`config.mk`:
```
export PLATFORM = ihp-sg13g2
export DESIGN_NAME = sync_timing_gen
export DESIGN_NICKNAME = d
export VERILOG_FILES = /design/src/rtl/sync_timing_pkg.sv /design/src/rtl/sync_line_timer.sv /design/src/rtl/sync_timing_gen.sv
export SDC_FILE = /design/constraint.sdc
export NUM_CORES = 1
export LEC_CHECK = 0
export BUFFER_PORTS_ARGS = -buffer_cell sg13g2_buf_4
export CAP_MARGIN = 20
export CORE_MARGIN = 17
export CORE_UTILIZATION = 45
export CTS_BUF_LIST = sg13g2_buf_4 sg13g2_buf_8 sg13g2_buf_16
export DETAILED_ROUTE_END_ITERATION = 8
export GPL_ROUTABILITY_DRIVEN = 0
export GPL_TIMING_DRIVEN = 0
export PLACE_DENSITY = 0.67
export SLEW_MARGIN = 10
export SYNTH_ARGS = -nofsm -noshare
export SYNTH_HDL_FRONTEND = slang
export SYNTH_SLANG_ARGS = --single-unit
export TNS_END_PERCENT = 20
```
`constraint.sdc`:
```
create_clock -name clk -period 1.9 [get_ports clk]
set_clock_uncertainty 0.05 [all_clocks]
set_input_delay 0.38 -clock clk [delete_from_list [all_inputs] [get_ports clk]]
set_output_delay 0.38 -clock clk [all_outputs]
set_load 0.005 [all_outputs]
```
`src/rtl/sync_timing_pkg.sv`:
```
// Shared types and constants for the line/frame sync timing generator.
package sync_timing_pkg;

  typedef enum logic [1:0] {
    ST_IDLE,
    ST_LINE,
    ST_GAP
  } state_t;

  localparam int PERIOD_W = 13;
  localparam int LINE_W   = 5;
  localparam int FCNT_W   = 16;

  localparam int DEF_LINES      = 24;
  localparam int DEF_MIN_PERIOD = 16;
  localparam int DEF_FRAME_GAP  = 16;

endpackage

```
`src/rtl/sync_line_timer.sv`:
```
// In-line position counter with a clamped, frame-latched line period.
module sync_line_timer
  import sync_timing_pkg::*;
#(
  parameter int MIN_PERIOD = DEF_MIN_PERIOD
) (
  input  logic                clk,
  input  logic                rst_n,
  input  logic                load,
  input  logic                clear,
  input  logic                en,
  input  logic [PERIOD_W-1:0] line_period,
  output logic                line_end,
  output logic                near_end
);

  localparam logic [PERIOD_W-1:0] MIN_P = PERIOD_W'(MIN_PERIOD);

  logic [PERIOD_W-1:0] period;
  logic [PERIOD_W-1:0] pos;

  always_ff @(posedge clk or negedge rst_n) begin
    if (!rst_n) begin
      period <= MIN_P;
      pos    <= '0;
    end else if (clear) begin
      pos <= '0;
    end else if (load) begin
      period <= (line_period < MIN_P) ? MIN_P : line_period;
      pos    <= '0;
    end else if (en) begin
      pos <= line_end ? '0 : pos + 1'b1;
    end
  end

  // near_end lets the top register frame_done one cycle ahead of the last position
  assign line_end = (pos == period - PERIOD_W'(1));
  assign near_end = (pos == period - PERIOD_W'(2));

endmodule

```
`src/rtl/sync_timing_gen.sv`:
```
// Line/frame sync generator: IDLE/LINE/GAP sequencer with registered outputs.
// Build with SYNC_TIMING_FRAME_CNT_EN to include the completed-frame counter.
module sync_timing_gen
  import sync_timing_pkg::*;
#(
  parameter int LINES_PER_FRAME = DEF_LINES,
  parameter int FRAME_GAP       = DEF_FRAME_GAP,
  parameter int MIN_PERIOD      = DEF_MIN_PERIOD
) (
  input  logic                clk,
  input  logic                rst_n,
  input  logic                start,
  input  logic                continuous,
  input  logic                stop,
  input  logic                abort,
  input  logic [PERIOD_W-1:0] line_period,
  output logic                f_sync,
  output logic                sync,
  output logic [LINE_W-1:0]   line_idx,
  output logic                busy,
  output logic                frame_done,
  output logic [FCNT_W-1:0]   frame_cnt
);

  localparam int GAP_W = $clog2(FRAME_GAP + 1);
  localparam logic [LINE_W-1:0] LAST_LINE = LINE_W'(LINES_PER_FRAME - 1);
  localparam logic [GAP_W-1:0]  GAP_LAST  = GAP_W'(FRAME_GAP - 1);

  state_t            state, state_n;
  logic [LINE_W-1:0] line_idx_n;
  logic [GAP_W-1:0]  gap_cnt, gap_n;
  logic              stop_req, stop_req_n;
  logic              cont, cont_n;
  logic              sync_n, f_sync_n, frame_done_n, busy_n;
  logic              load, fc_inc;
  logic              line_end, near_end;

  sync_line_timer #(.MIN_PERIOD(MIN_PERIOD)) u_timer (
    .clk         (clk),
    .rst_n       (rst_n),
    .load        (load),
    .clear       (abort),
    .en          (state == ST_LINE),
    .line_period (line_period),
    .line_end    (line_end),
    .near_end    (near_end)
  );

  always_ff @(posedge clk or negedge rst_n) begin
    if (!rst_n) begin
      state      <= ST_IDLE;
      line_idx   <= '0;
      gap_cnt    <= '0;
      stop_req   <= 1'b0;
      cont       <= 1'b0;
      sync       <= 1'b0;
      f_sync     <= 1'b0;
      frame_done <= 1'b0;
      busy       <= 1'b0;
    end else begin
      state      <= state_n;
      line_idx   <= line_idx_n;
      gap_cnt    <= gap_n;
      stop_req   <= stop_req_n;
      cont       <= cont_n;
      sync       <= sync_n;
      f_sync     <= f_sync_n;
      frame_done <= frame_done_n;
      busy       <= busy_n;
    end
  end

  // Outputs are computed for the next cycle so they leave the block from flops
  always_comb begin
    state_n      = state;
    line_idx_n   = line_idx;
    gap_n        = gap_cnt;
    stop_req_n   = stop_req;
    cont_n       = cont;
    sync_n       = 1'b0;
    f_sync_n     = 1'b0;
    frame_done_n = 1'b0;
    load         = 1'b0;
    fc_inc       = 1'b0;
    if (abort) begin
      state_n    = ST_IDLE;
      line_idx_n = '0;
      gap_n      = '0;
      stop_req_n = 1'b0;
    end else begin
      unique case (state)
        ST_IDLE: begin
          if (start) begin
            state_n    = ST_LINE;
            load       = 1'b1;
            line_idx_n = '0;
            cont_n     = continuous & ~stop;
            stop_req_n = 1'b0;
            sync_n     = 1'b1;
            f_sync_n   = 1'b1;
          end
        end
        ST_LINE: begin
          if (stop) stop_req_n = 1'b1;
          if (line_end) begin
            if (line_idx == LAST_LINE) begin
              fc_inc     = 1'b1;
              stop_req_n = 1'b0;
              gap_n      = '0;
              line_idx_n = '0;
              state_n    = (cont && !stop_req) ? ST_GAP : ST_IDLE;
            end else begin
              line_idx_n = line_idx + 1'b1;
              sync_n     = 1'b1;
            end
          end else if (near_end && line_idx == LAST_LINE) begin
            frame_done_n = 1'b1;
          end
        end
        ST_GAP: begin
          if (stop) stop_req_n = 1'b1;
          if (gap_cnt == GAP_LAST) begin
            state_n    = ST_LINE;
            load       = 1'b1;
            line_idx_n = '0;
            gap_n      = '0;
            cont_n     = continuous;
            sync_n     = 1'b1;
            f_sync_n   = 1'b1;
          end else begin
            gap_n = gap_cnt + 1'b1;
          end
        end
        default: state_n = ST_IDLE;
      endcase
    end
    busy_n = (state_n != ST_IDLE);
  end

`ifdef SYNC_TIMING_FRAME_CNT_EN
  logic [FCNT_W-1:0] fcnt;

  always_ff @(posedge clk or negedge rst_n) begin
    if (!rst_n)      fcnt <= '0;
    else if (fc_inc) fcnt <= fcnt + 1'b1;
  end

  assign frame_cnt = fcnt;
`else
  logic unused_fc_inc;

  assign unused_fc_inc = fc_inc;
  assign frame_cnt     = '0;
`endif

endmodule
```
==> results of run 1 <==
## layout make-up
cell class / instances / area (sq um)
Clock buffer: 9 / 131
Inverter: 17 / 92.5
Clock inverter: 4 / 21.8
Fill cell: 589 / 4860
Sequential cell: 44 / 2160
Tie cell: 16 / 116
Timing Repair Buffer: 48 / 552
Buffer: 26 / 223
Multi-Input combinational cell: 234 / 2530
## worst max-delay path, stage by stage, from the launching register on
cell and delay, ps:
sg13g2_dfrbpq_1 190, sg13g2_buf_8 80, sg13g2_buf_2 110, sg13g2_nor4_2 140, sg13g2_buf_2 140, sg13g2_buf_1 90
sg13g2_a21oi_1 70, sg13g2_a22oi_1 130, sg13g2_a22oi_1 110, sg13g2_and4_2 140, sg13g2_nand2b_2 130, sg13g2_buf_8 100
sg13g2_buf_2 120, sg13g2_nor2_1 70
## cell usage after synthesis, drive strengths merged
| cell type | count |
|---|---|
| tielo | 1 |
| or2 | 2 |
| dfrbpq | 44 |
| nor3 | 21 |
| nor4 | 10 |
| nor2 | 35 |
| mux2 | 11 |
| and4 | 3 |
| a21oi | 11 |
| nand2b | 7 |
| nand3b | 6 |
| a221oi | 4 |
| a21o | 6 |
| buf | 26 |
| o21ai | 24 |
| nor2b | 3 |
| and3 | 3 |
| inv | 17 |
| a22oi | 6 |
| nand2 | 13 |
| and2 | 8 |
| xor2 | 19 |
| xnor2 | 15 |
| nand3 | 18 |
| nand4 | 7 |
| or4 | 2 |
## worst max path at each step
stage / cells after the start / end
after floorplan: 9 / u_timer.pos[9]
after global placement: 9 / u_timer.pos[9]
after detailed placement: 11 / u_timer.pos[10]
after CTS: 12 / u_timer.pos[10]
after global routing: 11 / u_timer.pos[9]
final: 13 / u_timer.pos[10]
## logic make-up (layout without fill, tap and decap cells)
kind of cell	Yosys count	after routing	synth area share, %
multiplexers	11	11	4.05
other	1	16	0.146
flip-flops	44	44	43.4
AND/OR/NAND/NOR	138	138	25.6
AO/OA/AOI/OAI	51	51	10.5
buffers and inverters	43	104	6.35
XOR/XNOR	34	34	9.93
## power groups by stage
stage / Clock, uW / Combinational (uW) / Sequential [uW]
final: 395 / 386 / 1400
after global routing: 451 / 429 / 1400
after CTS: 408 / 374 / 1390
after detailed placement: 0 / 367 / 1410
after global placement: 0 / 347 / 1410
after floorplan: 0 / 264 / 1390
## stage by stage
| stage | setup slack, ps | area, sq um | power (uW) | TNS, ps | hold WS [ps] |
|---|---|---|---|---|---|
| 2_1_floorplan | 336 | 5080 | 1660 | 0 | 215 |
| 3_3_place_gp | 131 | 5470 | 1750 | 0 | 228 |
| 3_5_place_dp | -213 | 5580 | 1770 | -1650 | 232 |
| 4_1_cts | 18.6 | 5770 | 2170 | 0 | 246 |
| 5_1_grt | 12.7 | 5820 | 2280 | 0 | 242 |
| 6_report | 117 | 5820 | 2180 | 0 | 246 |
## repair_timing
action	CTS	global route
setup endpoints to repair	15	29
setup buffers	5	1
resized for setup	1	8
pin swaps	3	4
## per-layer routing
layer / vias up / share of wire (%) / wire, um / global-route usage [%]
Metal5: - / 0 / 0 / 0
Metal4: 0 / 1.6 / 149 / 0
Metal3: 40 / 45 / 4230 / 11.0
Metal2: 1064 / 53 / 5030 / 17.8
Metal1: 1276 / - / - / -
## registers in the layout, indices dropped and copies added, names as in the netlist
register / flops
frame_done: 1
gap_cnt: 5
sync: 1
f_sync: 1
u_timer.pos: 13
busy: 1
line_idx: 5
state: 2
cont: 1
stop_req: 1
u_timer.period: 13
==> run summary, run 1 <==
The run finished with clean final reports. The worst register-to-register path begins at u_timer.period[1]. The largest total area in the synthesized netlist belongs to sg13g2_dfrbpq_1. The final count of negative-setup-slack endpoints came out at 0. By area the synthesized netlist is led by sg13g2_dfrbpq_1, sg13g2_xor2_1, sg13g2_nor2_1. The H-tree generated during clock tree synthesis spans 3 levels.

The count of vias placed by the detailed router came out at 2380. The count of state elements after synthesis is 44. The part of the Yosys area used for sequential elements came out at 43.4%. The relative area change from synthesis to final layout is 17.1%. The logic depth of the worst register-to-register path came out at 13. In this run the tool buffered the top-level ports with 27 buffer cells. The required time of the critical path came out at slightly below 2000 ps.

The area of the placeable core is 0.0107 sq mm. The combinational power share came out at roughly 18%. The number of max-cap violations is 0.

Global routing consumed, over all layers together, 7.01% of the routing resources. The net switching power figure is 476 uW. The total power density per cell area came out at 374 mW/mm^2. The number of tap cells inserted is 0. The post-synthesis instance area came out at between 0.004 and 0.005 sq mm. The utilization after layout came out at between 50 and 60%. The min-delay analysis places its worst path in the category reg2reg.

The launching element of the worst setup path is u_timer.period[1]. In this run the core area contains 27 standard-cell rows. The post-route netlist has 13.3% of its cells at a drive strength greater than 1.

The minimum setup slack among reg-to-reg paths is 120 ps. The total number of nets in the final design came out at 415. The internal cell power is between 1500 and 2000 uW. Setup repair after global routing left no endpoint under its margin. TritonCTS built the clock tree. The top fanout value on the critical path is 8. Derived from the worst setup path, the maximum achievable clock frequency is 561 MHz. The worst hold path terminates at gap_cnt[4]. The worst hold path begins at gap_cnt[4]. The post-route non-filler standard cell count came out at between 300 and 400. In this run the critical register-to-register path is captured at u_timer.pos[10]. The clock reaches the later pin of the worst-skew pair after 240 ps. The first-pass iteration count of the detailed router is 4. The actual transition at the worst max-transition pin is 296 ps. The share of the synthesized area in the top cell type is 43.4%.

The final max-slew violation count is 0. The switching share of power is 21.8%. During I/O placement, the number of pins put on the boundary was between 40 and 50. The die covers just under 0.02 sq mm. The relative slew slack is 88.2%. The number of hold violations in the final report came out at 0.

Global routing finished with a remaining overflow of 0. The remaining antenna violation count after routing came out at 0. The number of library cell types mapped by synthesis came out at 33. The first global-routing pass estimated ~15 mm of wire.

The number of global-route vias before repair is 2499. The clock share of power is 18.1%. The cell total after placement is 379.

The routed length per instance is 23.7 um. The number of max-fanout violations in the final report came to 0. For this block, the routed nets add up to 9.41 mm of wire. The die outline height came out at 139 um. Counting I/O delays and the setup requirement, the final critical path takes 1780 ps. The clock slew seen by the registers of the worst setup and hold paths is 50 ps. For this run, the number of Yosys warnings is 1. The quantity of hold-fixing buffers added after cts came out at 0.

The worst setup path is launched from a flop. For this configuration, the core starts out at a cell density of 46.5%. The root buffer cell chosen for the clock tree is sg13g2_buf_4. In the layout the commonest cells are sg13g2_dfrbpq_1, sg13g2_buf_1, sg13g2_buf_4, sg13g2_nor2_1, sg13g2_o21ai_1. The via density per instance came out at between 5 and 6.

The ratio of final minimum period to clock period came out at 93.8%. Synthesis handed over a netlist of 322 instances. Leaving out fill and tap cells, the most frequent cell in the layout is sg13g2_dfrbpq_1. The endpoint class of the critical path is a flop. The critical path is of the reg2reg type. The leakage power of the design is ~0.33 uW. The number of antenna repair diodes is 0. The clock drives 44 sinks.

The clock buffer count from CTS is 9. The worst voltage drop across the vdd grid came out at 4.51 mV. The number of DRC violations after detailed-routing iteration 0 is 182. The number of antenna violations at the first check in global routing is 0. The share of total power dissipated in sequential elements is 64.1%. Data on the critical path arrives at its endpoint at 1840 ps. The pin count of the biggest net entering global routing is 9. The number of buffers on the longest clock path is 2.

The horizontal extent of the die is 139 um. The post-detailed-route DRC marker count came out at 0. The number of instances on the worst hold path came out at 2.

Dividing the synthesized area by the synthesized cell count gives roughly 15 sq um. Detailed placement finished with a half-perimeter wire length of between 7 and 8 mm.
Note: power is estimated with default switching activity, not from simulation.
==> inputs of run 2 (changes only) <==
--- a/config.mk
+++ b/config.mk
@@ -7,7 +7,7 @@
 export LEC_CHECK = 0
 export BUFFER_PORTS_ARGS = -buffer_cell sg13g2_buf_4
 export CAP_MARGIN = 20
-export CORE_MARGIN = 17
+export CORE_MARGIN = 18
 export CORE_UTILIZATION = 45
 export CTS_BUF_LIST = sg13g2_buf_4 sg13g2_buf_8 sg13g2_buf_16
 export DETAILED_ROUTE_END_ITERATION = 8
==> run summary, run 2 (synthesis results as in run 1) <==
The data arrival time at the worst-slack endpoint is approximately 1900 ps. Clock latency on the worst-skew pair, taken at its later pin, is ~240 ps. The relative area change from synthesis to final layout is 17.2%.

The count of vias placed by the detailed router came out at 2389. The top fanout value on the critical path came out at 8. The worst-case hold slack came out at 243 ps. Once the floorplan was initialized, standard cells occupied 46.5% of the core. The top cell types in the final layout, fill and taps aside, are sg13g2_dfrbpq_1, sg13g2_buf_1, sg13g2_buf_4, sg13g2_nor2_1, sg13g2_o21ai_1. The critical path is of the reg2reg type. The post-detailed-placement cell area is ~0.0056 sq mm. After detailed routing, the number of remaining DRC violations is 0. The floorplan step defined a core boundary enclosing 0.0107 sq mm.

The leakage power of the design is 0.327 uW. The routed length per instance is 24.3 um. The number of DRC violations after detailed-routing iteration 0 is 149.

The total power density per cell area is ~380 mW/mm^2. The fmax is 559 MHz. CTS placed an instance of sg13g2_buf_4 at the clock tree root. The worst voltage drop across the vdd grid came out at 2.65 mV. The HPWL after detailed placement is 7.59 mm. The die is ~140 um wide.

The flow ran to the end, and the final reports show no timing, DRC or antenna violations. The number of standard-cell rows in the floorplan came out at 27. The total overflow reported by the global router came out at 0.

The die is 141 um tall. The remaining antenna violation count after routing came out at 0. On the critical path, the stage with the largest delay is an instance of sg13g2_or4_1.

Buffers placed on the I/O ports in this run total 27. The number of antenna violations at the first check in global routing came to 0. The total number of nets in the final design came out at 416. The pre-CTS worst setup slack came out at -210 ps. The footprint of the multi-input gates came out at approximately 0.0025 sq mm. The pin count of the biggest net entering global routing came out at 9. The final count of negative-setup-slack endpoints came out at 0. The CTS H-tree depth is 3. The number of tap cells inserted came out at 0. The count of filler cells inserted in the layout came out at 616. The number of antenna repair diodes is 0. The number of global-route vias before repair is 2468.

The final max-slew violation count is 0. After detailed routing, the total wire length is a little under 10 mm. The ratio of final minimum period to clock period is 94.2%. The via density per instance came out at 5.99. The most common cell after layout, fill and taps aside is sg13g2_dfrbpq_1. The full die area came out at roughly 0.02 sq mm. The number of buffers on the longest clock path is 2. The largest registers in the layout are u_timer.period: 13 flops, u_timer.pos: 13 flops. After clock tree synthesis, the clock-pin slew on the worst setup and hold paths is around 50 ps. The number of hold violations in the final report came out at 0. In this design, the critical path's most frequently occurring cell is sg13g2_buf_2. TritonCTS built the clock tree. The area of all sequential standard cells came out at 0.00216 sq mm. Once layout is done, the placed cells without fillers occupy 0.00582 sq mm.

STA classifies the critical path endpoint as a flop. The utilization after layout is a little over half. Across every metal layer, demand over resource in global routing totals under 10%. The I/O pin count came out at 44.

The total number of clock tree sinks is 44. The required time of the critical path came out at 1970 ps. In this run, post-CTS hold repair placed 0 buffers.

Setup repair after global routing left no endpoint under its margin. The clock period minus final worst setup slack is about 1800 ps. The number of max-fanout violations in the final report is 0.

The critical path goes through buf_2, buf_2, nor4_1, xor2_1, or4_1, a21oi_2, and4_2, nand2b_2, buf_8, buf_2, nor2_1. The global-route wire length before repair came out at 15.4 mm. After layout, the worst setup slack is 110 ps.

The worst setup path is launched from a flop. In this run the worst hold path is classified as reg2reg. The number of max-cap violations is 0. The fraction of final layout cells sized beyond drive strength 1 is around an eighth. The first-pass iteration count of the detailed router is 4.

The actual transition at the worst max-transition pin came out at 281 ps. The relative slew slack came out at 88.8%. On the worst path, the slowest cell contributes a delay of 250 ps. The clock buffer count from CTS came out at 9.
run 2: metrics by stage:
stage	cells	TNS [ps]	power, uW
after floorplan	337	0	1660
after detailed placement	379	-1630	1780
final	399	0	2190
after global placement	364	0	1750
after CTS	396	0	2190
after global routing	399	0	2290
run 2: timing repair:
item | 4_1_cts | 5_1_grt
gates resized for setup | 2 | 6
endpoints found under the setup margin | 15 | 32
setup buffers | 4 | 3
pin swaps | 2 | 4
run 2: layout make-up:
type	count	share of cell area, %
inverters	17	1.59
plain buffers	26	3.83
tie cells	16	1.99
flip-flops and latches	44	37.0
multi-input cells	234	43.3
clock inverters	4	0.374
repair buffers	49	9.60
clock buffers	9	2.24
run 2: worst max-delay path, delay by kind of cell (launching register included):
| family | cells | cell delay, ps |
|---|---|---|
| AND/OR/NAND/NOR | 5 | 830 |
| buffers and inverters | 4 | 400 |
| flip-flops | 1 | 170 |
| XOR/XNOR | 1 | 130 |
| AO/OA/AOI/OAI | 1 | 90 |
run 2: final timing paths:
| path | slack [ps] | cells past startpoint | endpoint | startpoint |
|---|---|---|---|---|
| worst min-delay path | 240 | 2 | gap_cnt[4] | gap_cnt[4] |
| worst max register to register | 110 | 11 | u_timer.pos[11] | u_timer.period[7] |
| worst min register to register | 240 | 2 | gap_cnt[4] | gap_cnt[4] |
| worst max-delay path | 110 | 11 | u_timer.pos[11] | u_timer.period[7] |
| min in group asynchronous | 430 | 2 | u_timer.pos[1] | rst_n |
| max in group asynchronous | 1040 | 3 | line_idx[1] | rst_n |
run 2: power by group:
group / internal, uW / switching (uW) / total (uW)
logic: 184 / 201 / 385
registers: 1340 / 56.3 / 1390
clock network: 181 / 229 / 410
total: 1700 / 487 / 2190
run 2: per-layer routing:
layer	GRT usage, %	routed length (um)	up-vias
Metal1	-	-	1280
Metal2	17.9	5160	1061
Metal3	10.7	4190	48
Metal4	0.165	343	0
Metal5	0	0	-
==> inputs of run 3 (changes only) <==
--- a/config.mk
+++ b/config.mk
@@ -14,8 +14,9 @@
 export GPL_ROUTABILITY_DRIVEN = 0
 export GPL_TIMING_DRIVEN = 0
 export PLACE_DENSITY = 0.67
+export RECOVER_POWER = 50
 export SLEW_MARGIN = 10
 export SYNTH_ARGS = -nofsm -noshare
 export SYNTH_HDL_FRONTEND = slang
 export SYNTH_SLANG_ARGS = --single-unit
-export TNS_END_PERCENT = 20
+export TNS_END_PERCENT = 30
==> run summary, run 3 (synthesis results as in run 1) <==
The count of filler cells inserted in the layout is between 600 and 700. The number of tap cells inserted is 0. The number of instances on the worst hold path came out at 2.

The die outline height is 141 um. CTS built an H-tree with a depth of 3. The critical path contains buffers and inverters numbering 4 combined. The worst reg2reg path endpoint is u_timer.pos[11].

The leakage power of the design came out at 0.327 uW. The required time of the critical path is 1970 ps. The clock period minus final worst setup slack is 1800 ps. The number of max-fanout violations in the final report came out at 0. For this design, the CTS-stage hold fixing added 0 buffers.

The pin count of the biggest net entering global routing is 9. The footprint of the multi-input gates is 0.00252 sq mm. The total overflow reported by the global router came out at 0. The horizontal extent of the die is 141 um. The first-pass iteration count of the detailed router came out at 4.

The area of the placeable core came out at 0.0107 sq mm. No sink is reached through more buffers than the 2 on the longest clock path. In the layout the commonest cells are sg13g2_dfrbpq_1, sg13g2_buf_1, sg13g2_nor2_1, sg13g2_buf_4, sg13g2_o21ai_1.

The number of antenna violations at the first check in global routing is 0. The destination of the critical timing path is u_timer.pos[11]. The final layout contains routed wiring with a total length of 9.69 mm. The number of hold violations in the final report came out at 0. The routed length per instance came out at 24.3 um. The total chip power came out at 2190 uW.

The HPWL after detailed placement is 7.59 mm. The clock tree from TritonCTS is done. The number of DRC violations after detailed-routing iteration 0 came out at 161. The ratio of final minimum period to clock period came out at 94.5%.

The logic depth of the worst register-to-register path came out at 11. The via density per instance came out at 6.01. The final max-slew violation count came out at 0. The total number of clock tree sinks is between 40 and 50.

The starting density of the core is 46.5%. The path class of the tightest hold or removal check is reg2reg. After detailed routing, the wire length on Metal2 is between 5 and 6 mm.

By instance count, the cell type seen most on the critical path is sg13g2_buf_2. The peak per-stage delay on the critical path is 250 ps. In the post-route analysis, the smallest setup slack over all paths is approximately 100 ps. The routed wire length on Metal4 came out at 348 um.

The relative slew slack came out at 88.8%. Once detail routing completed, the nets flagged for antenna violations numbered 0. After routing, the total negative slack on setup checks comes to 0 ps.

The critical path depth is 11. The die covers around 0.02 sq mm. The signal on the critical path passes through buf_2, buf_2, nor4_1, xor2_1, or4_1, a21oi_2, and4_2, nand2b_2, buf_8, buf_2, nor2_1. Prior to clock tree synthesis, the placed netlist has a worst setup slack of -210 ps. The post-detailed-route DRC marker count is 0. The run finished with clean final reports. The most critical setup path has its startpoint at u_timer.period[7]. The relative area change from synthesis to final layout is 17.0%.

The routed wire length on Metal3 is 4.21 mm. The I/O pin count came out at 44. The insertion delay to the later sink of the worst-skew pair is 240 ps.

The count of vias placed by the detailed router is 2398. Of the cells placed in the final design, the portion with a size suffix greater than 1 is 12.3%. The clock slew seen by the registers of the worst setup and hold paths came out at 50 ps. 0 antenna diodes ended up in the layout.

The buffer cell driving the clock tree root is sg13g2_buf_4. In the final layout, flip-flops and latches occupy 0.00216 sq mm. The data arrival time at the worst-slack endpoint came out at 1870 ps. Setup slack on the worst reg-to-reg path comes out at 100 ps. Across the VDD grid, the largest voltage drop is approximately 2.6 mV. The slowest stage of the critical path belongs to the cell sg13g2_or4_1.

The worst setup path is of the reg2reg kind. The number of max-cap violations came out at 0. The total number of nets in the final design came out at 416.

The most common cell after layout, fill and taps aside is sg13g2_dfrbpq_1. The utilization after layout came out at a little over half. For the pin with the worst max-slew slack, the measured transition is 281 ps. The dominant delay contributor by cell family on the critical path is simple AND/OR/NAND/NOR gates. In this run the worst path has a maximum fanout of 8. Global routing used between 6 and 7% of the available tracks. The final count of negative-setup-slack endpoints came out at 0.

Setup repair after global routing left no endpoint under its margin. Based on the critical path, the design can be clocked at up to 557 MHz. The total power density per cell area is roughly 380 mW/mm^2.

The clock buffer count from CTS is 9. The largest registers in the layout are u_timer.period: 13 flops, u_timer.pos: 13 flops. STA classifies the critical path endpoint as a flop. The initialized floorplan defines 27 standard-cell rows.

The start of the worst register-to-register path is u_timer.period[7]. The number of global-route vias before repair came out at roughly 2500. The global-route wire length before repair is approximately 15 mm. Input and output buffers added on the ports amount to 27. The startpoint class of the critical path is a flop.
[run 3: cell count changes in the layout (fill, tap and decap cells not counted)]
cell,before,now
sg13g2_dlygate4sd2_1,0,3
sg13g2_buf_1,41,42
sg13g2_buf_4,36,32
[run 3: worst min-delay path by stage]
stage,start,to,slack (ps)
after global routing,line_period[2],u_timer.period[2],230
after global placement,gap_cnt[4],gap_cnt[4],230
after CTS,line_period[2],u_timer.period[2],230
final,gap_cnt[4],gap_cnt[4],240
after detailed placement,gap_cnt[4],gap_cnt[4],240
after floorplan,gap_cnt[4],gap_cnt[4],220
[run 3: power by group]
part	total, uW	internal, uW	switching, uW
Clock	410	181	229
Combinational	384	183	201
Sequential	1390	1340	55.9
[run 3: tightest hold or removal path, delay by kind of cell (launching register included)]
family,cells,cell delay (ps)
DFF,1,200
and+or+nand+nor,2,70
[run 3: per-layer routing]
layer	share of wire [%]	global-route usage [%]	up-vias
Metal4	3.6	0.165	0
Metal1	-	-	1280
Metal3	43	10.7	54
Metal5	0	0	-
Metal2	53	17.9	1064
[run 3: timing repair]
item,4_1_cts,5_1_grt
setup buffers,4,3
pin swaps,2,4
setup endpoints to repair,15,32
resized for setup,2,6
[run 3: layout make-up]
| class | count | share of cell area, % |
|---|---|---|
| Clock buffer | 9 | 2.25 |
| Buffer | 26 | 3.84 |
| Tie cell | 16 | 2.00 |
| Clock inverter | 4 | 0.374 |
| Multi-Input combinational cell | 234 | 43.4 |
| Sequential cell | 44 | 37.1 |
| Inverter | 17 | 1.59 |
| Timing Repair Buffer | 49 | 9.49 |
[run 3: per-stage QoR]
| step | std cells | area, sq um | hold slack, ps |
|---|---|---|---|
| floorplan | 337 | 5080 | 215 |
| global placement | 364 | 5470 | 229 |
| detailed placement | 379 | 5580 | 235 |
| CTS | 396 | 5770 | 234 |
| global route | 399 | 5820 | 230 |
| finish | 399 | 5820 | 243 |
